--- config.mk ---
export PLATFORM = asap7
export DESIGN_NAME = counter_monitor
export DESIGN_NICKNAME = d
export VERILOG_FILES = /design/src/rtl/counter_monitor.sv
export SDC_FILE = /design/constraint.sdc
export NUM_CORES = 1
export LEC_CHECK = 0
export BUFFER_PORTS_ARGS = -buffer_cell BUFx2_ASAP7_75t_R
export CORE_MARGIN = 0.5
export CORE_UTILIZATION = 50
export CORNER = TC
export CTS_BUF_LIST = BUFx8_ASAP7_75t_R BUFx16f_ASAP7_75t_R
export DETAILED_ROUTE_END_ITERATION = 12
export GPL_TIMING_DRIVEN = 0
export MAX_ROUTING_LAYER = M5
export PLACE_DENSITY = 0.79
export SLEW_MARGIN = 10
export SYNTH_ARGS = -nofsm -noshare
export SYNTH_HDL_FRONTEND = slang
export SYNTH_SLANG_ARGS = --single-unit
--- constraint.sdc ---
# times in ps, capacitances in fF
create_clock -name clock -period 525 [get_ports clock]
set_input_delay 26.25 -clock clock [delete_from_list [all_inputs] [get_ports clock]]
set_output_delay 26.25 -clock clock [all_outputs]
set_load 0.5 [all_outputs]
--- src/rtl/counter_monitor.sv ---
// rtl/counter_monitor.sv - passive up-count sequence monitor with lock, error and wrap tracking
// Optional feature macro: COUNTER_MONITOR_RESYNC_EN (reacquire after a mismatch instead of faulting)
module counter_monitor #(
  parameter int Size       = 5,
  parameter int LockCycles = 2,
  parameter int ErrWidth   = 8,
  parameter int WrapWidth  = 8
) (
  input  logic                 clock,
  input  logic                 reset,
  input  logic                 enable,
  input  logic [Size-1:0]      count,
  output logic                 locked,
  output logic                 error,
  output logic                 fault,
  output logic [ErrWidth-1:0]  error_count,
  output logic [WrapWidth-1:0] wrap_count,
  output logic [Size-1:0]      first_bad,
  output logic [Size-1:0]      expected
);

  typedef enum logic [1:0] {
    UNSYNC  = 2'd0,
    ACQUIRE = 2'd1,
    LOCKED  = 2'd2,
    FAULT   = 2'd3
  } state_t;

  localparam logic [Size-1:0]      CountOne = Size'(1);
  localparam logic [ErrWidth-1:0]  ErrOne   = ErrWidth'(1);
  localparam logic [WrapWidth-1:0] WrapOne  = WrapWidth'(1);
  localparam logic [3:0]           LockTgt  = 4'(LockCycles);

  state_t               state_q, state_d;
  logic [Size-1:0]      prev_q, prev_d;
  logic [3:0]           match_q, match_d;
  logic                 locked_q, locked_d;
  logic                 error_q, error_d;
  logic                 fault_q, fault_d;
  logic [ErrWidth-1:0]  err_cnt_q, err_cnt_d;
  logic [WrapWidth-1:0] wrap_cnt_q, wrap_cnt_d;
  logic [Size-1:0]      first_bad_q, first_bad_d;
  logic [Size-1:0]      expected_q, expected_d;

  // Next-state and next-output decode; nothing moves unless a sample is taken
  always_comb begin
    state_d     = state_q;
    prev_d      = prev_q;
    match_d     = match_q;
    error_d     = 1'b0;
    err_cnt_d   = err_cnt_q;
    wrap_cnt_d  = wrap_cnt_q;
    first_bad_d = first_bad_q;
    expected_d  = expected_q;
    if (enable) begin
      case (state_q)
        UNSYNC: begin
          prev_d     = count;
          match_d    = 4'd0;
          expected_d = count + CountOne;
          state_d    = ACQUIRE;
        end
        ACQUIRE: begin
          if (count == prev_q + CountOne) begin
            match_d = match_q + 4'd1;
            if (match_q + 4'd1 >= LockTgt) state_d = LOCKED;
          end else begin
            match_d = 4'd0;
          end
          prev_d     = count;
          expected_d = count + CountOne;
        end
        LOCKED: begin
          if (count == expected_q) begin
            if (prev_q == '1 && count == '0) wrap_cnt_d = wrap_cnt_q + WrapOne;
            prev_d     = count;
            expected_d = count + CountOne;
          end else begin
            error_d = 1'b1;
            if (err_cnt_q != '1) err_cnt_d = err_cnt_q + ErrOne;
            if (err_cnt_q == '0) first_bad_d = count;
`ifdef COUNTER_MONITOR_RESYNC_EN
            prev_d     = count;
            match_d    = 4'd0;
            expected_d = count + CountOne;
            state_d    = ACQUIRE;
`else
            state_d    = FAULT;
`endif
          end
        end
        default: begin
          // FAULT: samples are ignored until reset
        end
      endcase
    end
    locked_d = (state_d == LOCKED);
`ifdef COUNTER_MONITOR_RESYNC_EN
    fault_d  = 1'b0;
`else
    fault_d  = (state_d == FAULT);
`endif
  end

  // State and output registers with synchronous active-high reset
  always_ff @(posedge clock) begin
    if (reset) begin
      state_q     <= UNSYNC;
      prev_q      <= '0;
      match_q     <= 4'd0;
      locked_q    <= 1'b0;
      error_q     <= 1'b0;
      fault_q     <= 1'b0;
      err_cnt_q   <= '0;
      wrap_cnt_q  <= '0;
      first_bad_q <= '0;
      expected_q  <= '0;
    end else begin
      state_q     <= state_d;
      prev_q      <= prev_d;
      match_q     <= match_d;
      locked_q    <= locked_d;
      error_q     <= error_d;
      fault_q     <= fault_d;
      err_cnt_q   <= err_cnt_d;
      wrap_cnt_q  <= wrap_cnt_d;
      first_bad_q <= first_bad_d;
      expected_q  <= expected_d;
    end
  end

  assign locked      = locked_q;
  assign error       = error_q;
  assign fault       = fault_q;
  assign error_count = err_cnt_q;
  assign wrap_count  = wrap_cnt_q;
  assign first_bad   = first_bad_q;
  assign expected    = expected_q;

endmodule

After elaboration in Yosys (flattened, before gate mapping)
Cells that the tools add are included.
Widths: inputs -> output; s select.
Operators by class
  add/subtract/negate cells: 5
  $lt $le $gt $ge: 1
  equal/unequal tests: 9
  muxes and demuxes: 12
  bitwise gates (word level): 3
  reduce and logical (&&, ||, !) cells: 13
Operator list (count)
  $pmux 5 s2: 2
  $add 8x1->8 const B: 2
  $reduce_and 4->1: 3
  $add 5x1->5 const B: 2
  $eq 5x5->1: 2
  $mux 5: 2
  $logic_not 8->1: 1
  $mux 2: 4
  $ne 8x8->1 const B: 1
  $pmux 4 s2: 1
  $eq 2x2->1 const B: 3
  $pmux 2 s3: 1
  $eq 5x5->1 const B: 1
  $logic_not 5->1: 1
  $add 4x1->4 const B: 1
  $ge 4x2->1 const B: 1
  $mux 4: 1
  $reduce_bool 2->1: 2
  $not 1->1: 3
  $reduce_and 3->1: 1
  $reduce_or 3->1: 1
  $eq 2x1->1 const B: 1
  $logic_not 2->1: 1
  $ne 2x2->1 const B: 1
  4 further kinds: 4
Storage, ports and cells
  flip-flop bits (word level): 40
  output and inout bits: 29
  word-level logic and storage cells: 53

Depth between registers and ports, before layout
Gate-level depths: netlist (run 1).
  depth after elaboration: 7
  depth in mapped cells: 7

Least setup slack after synthesis (run 1)
No wires, ideal clock.
  kind: register to register
  start point: register prev_q[1]
  end point: register wrap_cnt_q[7], in the netlist wrap_count[7]
  data arrival time: 269.7 ps
  path slack: 235.1 ps
  cell stages (with the launch flop): 7
  period minus slack after synthesis: 289.9 ps
  cells stage by stage: DFFHQNx1 -> BUFx6f -> OR4x1 -> OR4x1 -> OR5x1 -> OAI21x1 -> AND3x2
On the way
  cells in the longest elaborated chain, start to end: 3
Ends and longest elaborated chain
  start, declared: RTL line 35  | logic [Size-1:0] prev_q, prev_d;
  start signal, assigned: RTL line 120  | prev_q <= prev_d;
  $eq 5x5->1: RTL line 75  | if (prev_q == '1 && count == '0) wrap_cnt_d = wrap_cnt_q + WrapOne;
  $logic_and 1x1->1: RTL line 75
  $reduce_and 4->1 (no source line)
  end signal, assigned: RTL line 126  | wrap_cnt_q <= wrap_cnt_d;
  end, declared: RTL line 41  | logic [WrapWidth-1:0] wrap_cnt_q, wrap_cnt_d;
Every way passes these cells.
A chain may end at the register's enable or synchronous reset.

Final worst setup path (run 1)
  start point: register expected_q[4], in the netlist expected[4]
  end point: register wrap_cnt_q[3], in the netlist wrap_count[3]
On the way
  cells in the longest elaborated chain, start to end: 2
Ends and longest elaborated chain
  start, declared: RTL line 43  | logic [Size-1:0] expected_q, expected_d;
  start signal, assigned: RTL line 128  | expected_q <= expected_d;
  $eq 5x5->1: RTL line 74  | if (count == expected_q) begin
  $reduce_and 4->1 (no source line)
Every way passes these cells.

==> flow_summary_export.csv, run 1 <==
group,metric,value,unit
clock_tree,ctsHtreeMaxLevel,2,
setup_path,cp.arrival,342,ps
clock_tree,cts.sinks,40,
setup_path,setup.worst_path.class,"reg2reg",
floorplanning,io_pins,37,
setup_path,endpoint_kind,"flip-flop",
clock_tree,cts_root_buf,"BUFx8",
clock_tree,cts_tree,"built",
clock_tree,postCtsHoldBufs,0,
grt,grt.total_usage,11.2,%
grt,grt_start_max_net_pins,13,
synthesis,synth_ff_type,"DFFHQNx1",
detailed_routing,drt_wl_total,523,um
placement,hpwl,379,um
sta,setup_violations,0,
clock_tree,clock_path_buffers,2,
floorplanning,fp.dieW,8.91,um
power,p_sw,0.0435,mW
sta,hold_viol,0,
synthesis,ys_seq_area_share,37.2,%
sta,max_freq,3270,MHz
run,cap_violations,0,
floorplanning,core,61.3,um^2
setup_path,critPathRequiredTime,561,ps
clock_tree,cts_resized,0,
synthesis,syn_area,31.3,um^2
setup_path,cp_max_fo,10,
synthesis,synth_cells,246,
sta,post-route-min-period,306,ps
power,total_leakage_power,33.9,nW
sta,fin_ws,219,ps
power,switching_share,24.1,%
sta,report.final.slew_viol_count,0,
placement,portBuffers,32,
floorplanning,start_util,51.1,%
grt,grt_pass1_vias,2051,
detailed_routing,ant_nets,0,
clock_tree,insertion_delay,48,ps
sta,maxSlewHeadroom,80.7,%
grt,grt_pass1_wl,872,um
synthesis,synth_area_per_cell,0.127,um^2
layout,seqCellArea,11.7,um^2
synthesis,yosysTopAreaCellShare,37.2,%
power,clockPowerShare,36.3,%
sta,period_share,58.3,%
floorplanning,dieArea,79.5,um^2
placement,place_inst,336,
power,power_density,4960,nW/um^2
layout,nFillCells,344,
floorplanning,fp-row-count,29,
power,ir_drop,0.00147,V
outcome,status,"completed",
sta,rsz0062_at_grt,"no",
layout,multi_input_area,16.5,um^2
layout,instances_no_fill,344,
synthesis,yosys_register_bits,40,
detailed_routing,vias,2164,
synthesis,synth_area_leaders,"DFFHQNx1, XNOR2x2, OA211x2, INVx1, NAND2x1",
sta,finClkSkew,3.33,ps
sta,worstMarginPinSlew,61.9,ps
synthesis,netlist-cell-type-count,29,
placement,dp_slack,219,ps
power,p_int,0.137,mW
setup_path,cp-start-kind,"flip-flop",
clock_tree,clkTransAtPathRegs,17,ps
synthesis,syn_nets,254,
synthesis,synth_top_cell_by_area,"DFFHQNx1",
synthesis,synth_common_cells,"INVx1, DFFHQNx1, NAND2x1",
floorplanning,dieHeight,8.91,um
sta,setup_tns,0,ps
synthesis,ys_async_sr_fraction,0,%
synthesis,yosys_warnings,1,
placement,gp_congestion,0.533,
synthesis,synthMostInstantiatedCell,"INVx1",
detailed_routing,drc,0,
detailed_routing,viasPerCell,6.29,
layout,drive_above_1_share,37.4,%
power,power_frac_seq,52.4,%
detailed_routing,post_drt_wl_per_cell,1.52,um
layout,nets,293,
clock_tree,cts_setup_buffers,0,
grt,grt_overflow_total,0,
layout,num_antenna_cells,0,
clock_tree,cts-buffers-inserted,5,
detailed_routing,drt_iter0_drc,44,
detailed_routing,drt_pre_antenna_iters,3,
layout,area.growth.synth_to_final,16.2,%
hold_path,hp-class,"in2reg",
power,p_comb_share,11.2,%
-- layout by cell type (no fill, tap or decap), types with 4 or more instances in the layout --
cell type / n
OA21x2: 6
XNOR2x1: 6
BUFx6f: 4
AND4x1: 8
OA211x2: 16
BUFx2: 41
AOI21x1: 5
AO21x1: 5
OR4x1: 6
NOR2x1: 6
INVx1: 43
OAI21x1: 5
DFFHQNx1: 40
BUFx8: 5
OR5x1: 9
AND3x1: 10
AND2x2: 11
OR3x1: 10
NAND2x1: 21
XNOR2x2: 12
-- power groups by stage --
stage          logic, mW  registers [mW]  clock network (mW)
2_1_floorplan     0.0166          0.0973                   0
3_5_place_dp      0.0201          0.0975                   0
6_report          0.0202          0.0946              0.0655
3_3_place_gp      0.0200          0.0975                   0
4_1_cts           0.0203          0.0946              0.0664
5_1_grt           0.0211          0.0946              0.0687
-- flip-flops by register name, indices dropped and copies added, names as in the netlist --
name	count
error	1
error_count	8
expected	5
fault	1
first_bad	5
locked	1
match_q	4
prev_q	5
state_q	2
wrap_count	8
-- metal layers --
layer | vias to the layer above | track usage (%) | wire length (um)
M5 | 0 | 2.41 | 12
M4 | 21 | 2.21 | 31
M7 | - | - | 0
M3 | 103 | 17.2 | 257
M2 | 1143 | 20.0 | 222
M1 | 897 | - | -
M6 | 0 | - | 0
-- layout make-up --
class                           count  area share [%]
Multi-Input combinational cell    150            45.3
Tap cell                           58            4.65
Clock inverter                      3           0.481
Clock buffer                        5            2.40
Sequential cell                    40            32.1
Timing Repair Buffer               32            6.41
Buffer                             14            3.65
Inverter                           42            5.05
-- per-stage QoR --
| stage | hold slack (ps) | total power, mW | cell area (um^2) | util [%] |
|---|---|---|---|---|
| 2_1_floorplan | 41.9 | 0.114 | 31.3 | - |
| 3_3_place_gp | 56.1 | 0.118 | 35.3 | 57.6 |
| 3_5_place_dp | 56.1 | 0.118 | 35.3 | 57.6 |
| 4_1_cts | 4.21 | 0.181 | 36.4 | 59.4 |
| 5_1_grt | 4.71 | 0.184 | 36.4 | 59.4 |
| 6_report | 3.32 | 0.180 | 36.4 | 59.4 |
-- final timing paths --
kind                            cells past startpoint  slack [ps]          start       endpoint
worst max register to register                      6         219    expected[4]  wrap_count[3]
worst max-delay path                                6         219    expected[4]  wrap_count[3]
worst min-delay path                                2           3          reset     match_q[2]
worst min register to register                      2          69  wrap_count[5]  wrap_count[5]
-- critical path, stage by stage, from the launching register on --
cell and delay, ps:
DFFHQNx1 65, XNOR2x2 41, OR5x2 66, BUFx6f 29, OR3x1 42, OAI21x1 18
AND3x2 29
-- cells by family after synthesis --
family	synth area share [%]
buffers and inverters	10.1
and+or+nand+nor	27.0
xor gates and xnor gates	11.0
AOI/OAI and AO/OA	14.6
DFF	37.2
(Power assumes the default switching activity.)
==> run 2: changes to the inputs <==
Clock period 525 ps to 317 ps, I/O delays scaled along.
==> flow_summary_export.csv, run 2 (synthesis results as in run 1) <==
group,metric,value,unit
outcome,status,"completed",
placement,hpwl,379,um
floorplanning,dieArea,79.5,um^2
setup_path,cp.arrival,341,ps
clock_tree,cts_setup_buffers,0,
detailed_routing,drt_iter0_drc,50,
power,clockPowerShare,36.3,%
power,switching_share,24.2,%
placement,portBuffers,32,
setup_path,setup.worst_path.class,"reg2reg",
grt,grt.total_usage,11.2,%
clock_tree,cts-buffers-inserted,5,
grt,grt_overflow_total,0,
detailed_routing,drt_pre_antenna_iters,3,
detailed_routing,drt_wl_total,527,um
detailed_routing,vias,2143,
run,cap_violations,0,
clock_tree,postCtsHoldBufs,1,
power,p_comb_share,11.3,%
detailed_routing,drc,0,
power,power_density,8200,nW/um^2
layout,nets,294,
layout,area.growth.synth_to_final,16.4,%
sta,period_share,96.3,%
floorplanning,start_util,51.1,%
sta,report.final.slew_viol_count,0,
sta,setup_tns,0,ps
clock_tree,clkTransAtPathRegs,17,ps
sta,post-route-min-period,305,ps
placement,dp_slack,11.2,ps
power,power_frac_seq,52.4,%
floorplanning,fp-row-count,29,
layout,drive_above_1_share,37.6,%
power,total_leakage_power,33.9,nW
setup_path,cp_max_fo,10,
clock_tree,cts.sinks,40,
clock_tree,clock_path_buffers,2,
sta,setup_violations,0,
sta,hold_viol,0,
detailed_routing,post_drt_wl_per_cell,1.53,um
floorplanning,dieHeight,8.91,um
grt,grt_start_max_net_pins,13,
grt,grt_pass1_vias,2051,
sta,worstMarginPinSlew,61.8,ps
layout,final_cell_mix,"INVx1, BUFx2, DFFHQNx1, NAND2x1, OA211x2",
setup_path,critPathRequiredTime,353,ps
clock_tree,cts_root_buf,"BUFx8",
layout,final_common_cell,"INVx1",
layout,finish.utilization,59.5,%
sta,maxSlewHeadroom,80.7,%
setup_path,endpoint_kind,"flip-flop",
clock_tree,ctsHtreeMaxLevel,2,
clock_tree,cts_resized,0,
power,p_int,0.227,mW
clock_tree,insertion_delay,48,ps
sta,whs,2.88,ps
layout,num_antenna_cells,0,
grt,grt_pass1_wl,872,um
floorplanning,core,61.3,um^2
floorplanning,fp.dieW,8.91,um
setup_path,cp-start-kind,"flip-flop",
sta,fin_ws,11.7,ps
power,p_sw,0.0723,mW
detailed_routing,ant_nets,0,
sta,max_freq,3280,MHz
sta,finClkSkew,3.01,ps
hold_path,hp-class,"in2reg",
clock_tree,cts_tree,"built",
power,ir_drop,0.00244,V
floorplanning,io_pins,37,
placement,gp_congestion,0.533,
sta,rsz0062_at_grt,"no",
detailed_routing,viasPerCell,6.21,
run 2: area by class of cell:
class	count	area, um^2
inverter	42	1.84
timing repair buffer	33	2.41
clock inverter	3	0.175
buffer	14	1.33
multi-input combinational	150	16.5
clock buffer	5	0.875
sequential	40	11.7
tap	58	1.69
fill	344	24.8
run 2: stage by stage:
stage	cells	area, um^2	total power [mW]
after global placement	336	35.3	0.195
after detailed placement	336	35.3	0.195
final	345	36.5	0.299
after floorplan	246	31.3	0.189
after CTS	345	36.5	0.300
after global routing	345	36.5	0.306
run 2: path summary, 6_finish.rpt:
check / slack [ps] / cells past startpoint / to / start
setup / recovery: 12 / 6 / wrap_count[3] / expected[4]
hold / removal: 3 / 2 / prev_q[0] / count[0]
setup reg to reg: 12 / 6 / wrap_count[3] / expected[4]
hold reg to reg: 69 / 2 / wrap_count[5] / wrap_count[5]
run 2: per-layer routing:
| metal | routed length (um) | share of wire [%] | up-vias | global-route usage (%) |
|---|---|---|---|---|
| M2 | 228 | 43 | 1139 | 20.1 |
| M4 | 28 | 5.3 | 21 | 2.16 |
| M5 | 12 | 2.3 | 0 | 2.41 |
| M1 | - | - | 898 | - |
| M7 | 0 | 0 | - | - |
| M6 | 0 | 0 | 0 | - |
| M3 | 258 | 49 | 85 | 17.2 |
run 2: critical path, cell delays in order, from the launching register on:
cell and delay [ps]:
DFFHQNx1 65, XNOR2x2 41, OR5x2 66, BUFx6f 30
OR3x1 42, OAI21x1 18, AND3x2 29
run 2: power by group through the flow:
| stage | combinational (mW) | sequential (mW) | clock (mW) |
|---|---|---|---|
| 6_report | 0.0337 | 0.157 | 0.109 |
| 3_3_place_gp | 0.0330 | 0.162 | 0 |
| 4_1_cts | 0.0337 | 0.157 | 0.110 |
| 5_1_grt | 0.0351 | 0.157 | 0.114 |
| 2_1_floorplan | 0.0274 | 0.161 | 0 |
| 3_5_place_dp | 0.0333 | 0.162 | 0 |
==> run 3: changes to the inputs <==
Settings changed: ABC_AREA from default to 1, PLACE_DENSITY 0.79 to 0.76.
==> flow_summary_export.csv, run 3 <==
group,metric,value,unit
outcome,status,"completed",
layout,nets,330,
setup_path,setup.worst_path.class,"reg2reg",
layout,num_antenna_cells,0,
layout,drive_above_1_share,35.3,%
setup_path,cp.arrival,324,ps
grt,grt_overflow_total,0,
layout,finish.utilization,60.7,%
synthesis,netlist-cell-type-count,32,
clock_tree,ctsHtreeMaxLevel,2,
setup_path,endpoint_kind,"flip-flop",
run,cap_violations,0,
sta,period_share,90.7,%
synthesis,synth_top_cell_by_area,"DFFHQNx1",
sta,worstMarginPinSlew,67.8,ps
floorplanning,start_util,52.1,%
synthesis,synth_cells,278,
detailed_routing,post_drt_wl_per_cell,1.42,um
floorplanning,fp-row-count,30,
setup_path,crit_cells,8,
hold_path,hold_depth,4,
setup_path,path_cells,"INVx1, NAND3x2, OR4x1, NOR2x1, BUFx3, AND2x4, OAI21x1, AOI21x1",
layout,nFillCells,346,
setup_path,cp_max_fo,10,
synthesis,ys_seq_area_share,33.2,%
power,total_leakage_power,36.7,nW
sta,setup_violations,0,
clock_tree,insertion_delay,48,ps
detailed_routing,drt_pre_antenna_iters,4,
placement,gp_congestion,0.539,
setup_path,rr_worst_depth,8,
sta,setup_tns,0,ps
synthesis,synth_ff_type,"DFFHQNx1",
synthesis,synthMostInstantiatedCell,"INVx1",
clock_tree,cts-buffers-inserted,5,
floorplanning,dieArea,88.0,um^2
layout,seqCellArea,11.7,um^2
sta,max_freq,3480,MHz
clock_tree,clock_path_buffers,2,
synthesis,yosys_register_bits,40,
setup_path,critPathRequiredTime,353,ps
placement,portBuffers,31,
detailed_routing,viasPerCell,5.93,
synthesis,synth_common_cells,"INVx1, DFFHQNx1, NAND2x1",
grt,grt_pass1_wl,938,um
clock_tree,cts_tree,"built",
floorplanning,core,67.4,um^2
synthesis,yosys_warnings,1,
synthesis,syn_area,35.1,um^2
layout,multi_input_area,19.5,um^2
floorplanning,fp.dieW,9.38,um
placement,hpwl,426,um
layout,final_cell_mix,"INVx1, BUFx2, DFFHQNx1, NAND2x1, AOI21x1",
setup_path,slowest_delay,67,ps
detailed_routing,drt_wl_total,543,um
synthesis,syn_nets,286,
setup_path,cp_top_family,"simple AND/OR/NAND/NOR gates",
sta,post-route-min-period,288,ps
layout,area.growth.synth_to_final,16.4,%
sta,rsz0062_at_grt,"no",
synthesis,ys_async_sr_fraction,0,%
floorplanning,dieHeight,9.38,um
grt,grt.total_usage,10.8,%
setup_path,cp-start-kind,"flip-flop",
synthesis,synth_area_per_cell,0.126,um^2
floorplanning,io_pins,37,
sta,hold_viol,0,
setup_path,cp.buffers_inverters,2,
sta,finClkSkew,2.38,ps
power,power_density,8140,nW/um^2
clock_tree,clkTransAtPathRegs,17,ps
sta,maxSlewHeadroom,78.8,%
synthesis,yosysTopAreaCellShare,33.2,%
layout,final_common_cell,"INVx1",
grt,grt_start_max_net_pins,14,
clock_tree,cts.sinks,40,
hold_path,hp-class,"in2reg",
sta,report.final.slew_viol_count,0,
setup_path,slowest_stage,"DFFHQNx1",
detailed_routing,ant_nets,0,
synthesis,synth_area_leaders,"DFFHQNx1, AOI21x1, NAND2x1, INVx1, OAI21x1",
detailed_routing,vias,2270,
detailed_routing,drt_iter0_drc,14,
clock_tree,cts_root_buf,"BUFx8",
power,ir_drop,0.00317,V
detailed_routing,drc,0,
grt,grt_pass1_vias,2178,
## run 3: cell count changes after synthesis, sizes merged, moves of 10 or more
cell,previous run,this run
AOI21,5,26
XNOR2,18,3
NAND2,21,31
NOR2,6,26
OAI21,5,16
OR5,10,0
## run 3: power by group
part           switching (mW)  internal [mW]  total, mW
Combinational          0.0248         0.0199     0.0448
Sequential            0.00334          0.153      0.156
Clock                  0.0550         0.0772      0.132
Total                  0.0832          0.250      0.333
## run 3: final timing paths
kind / from / end / slack (ps)
setup reg to reg: prev_q[3] / wrap_count[6] / 29
hold reg to reg: first_bad[4] / first_bad[4] / 53
hold / removal: enable / state_q[0] / 9
setup / recovery: prev_q[3] / wrap_count[6] / 29
## run 3: repair_timing
item                      CTS  global route
resized for setup           0             0
hold endpoints to repair    6             0
hold buffers                6             0
setup buffers               0             0
## run 3: logic make-up after synthesis
group | count (synthesis) | share of synthesized area [%]
AOI/OAI and AO/OA | 68 | 22.7
and+or+nand+nor | 95 | 27.7
buffers and inverters | 64 | 11.2
xor gates and xnor gates | 11 | 5.19
DFF | 40 | 33.2
## run 3: final cells by class
class | count | share of cell area, %
Multi-Input combinational cell | 174 | 47.8
Clock buffer | 6 | 2.92
Timing Repair Buffer | 37 | 6.60
Buffer | 15 | 4.10
Inverter | 49 | 5.49
Clock inverter | 2 | 0.321
Sequential cell | 40 | 28.5
Tap cell | 60 | 4.28
## run 3: tightest hold or removal path: stages
cell and delay, ps:
BUFx2 17, NOR2x1 10, AOI21x1 15, NOR2x1 11
## run 3: per-layer routing
layer  routed length (um)  GRT usage (%)
M2                    225           18.3
M3                    275           16.7
M4                     20           1.93
M5                     22           3.38
M6                      0              -
M7                      0              -
## run 3: through the flow
| stage | instance area (um^2) | worst slack (ps) | std cells | hold WS, ps | power (mW) |
|---|---|---|---|---|---|
| after floorplan | 35.1 | 45.7 | 278 | 24.8 | 0.199 |
| after global placement | 39.1 | 28.9 | 369 | 44.5 | 0.204 |
| after detailed placement | 39.1 | 27.8 | 369 | 45.4 | 0.205 |
| after CTS | 40.9 | 30.7 | 383 | 9.45 | 0.334 |
| after global routing | 40.9 | 17.5 | 383 | 11.9 | 0.340 |
| final | 40.9 | 29.4 | 383 | 8.76 | 0.333 |
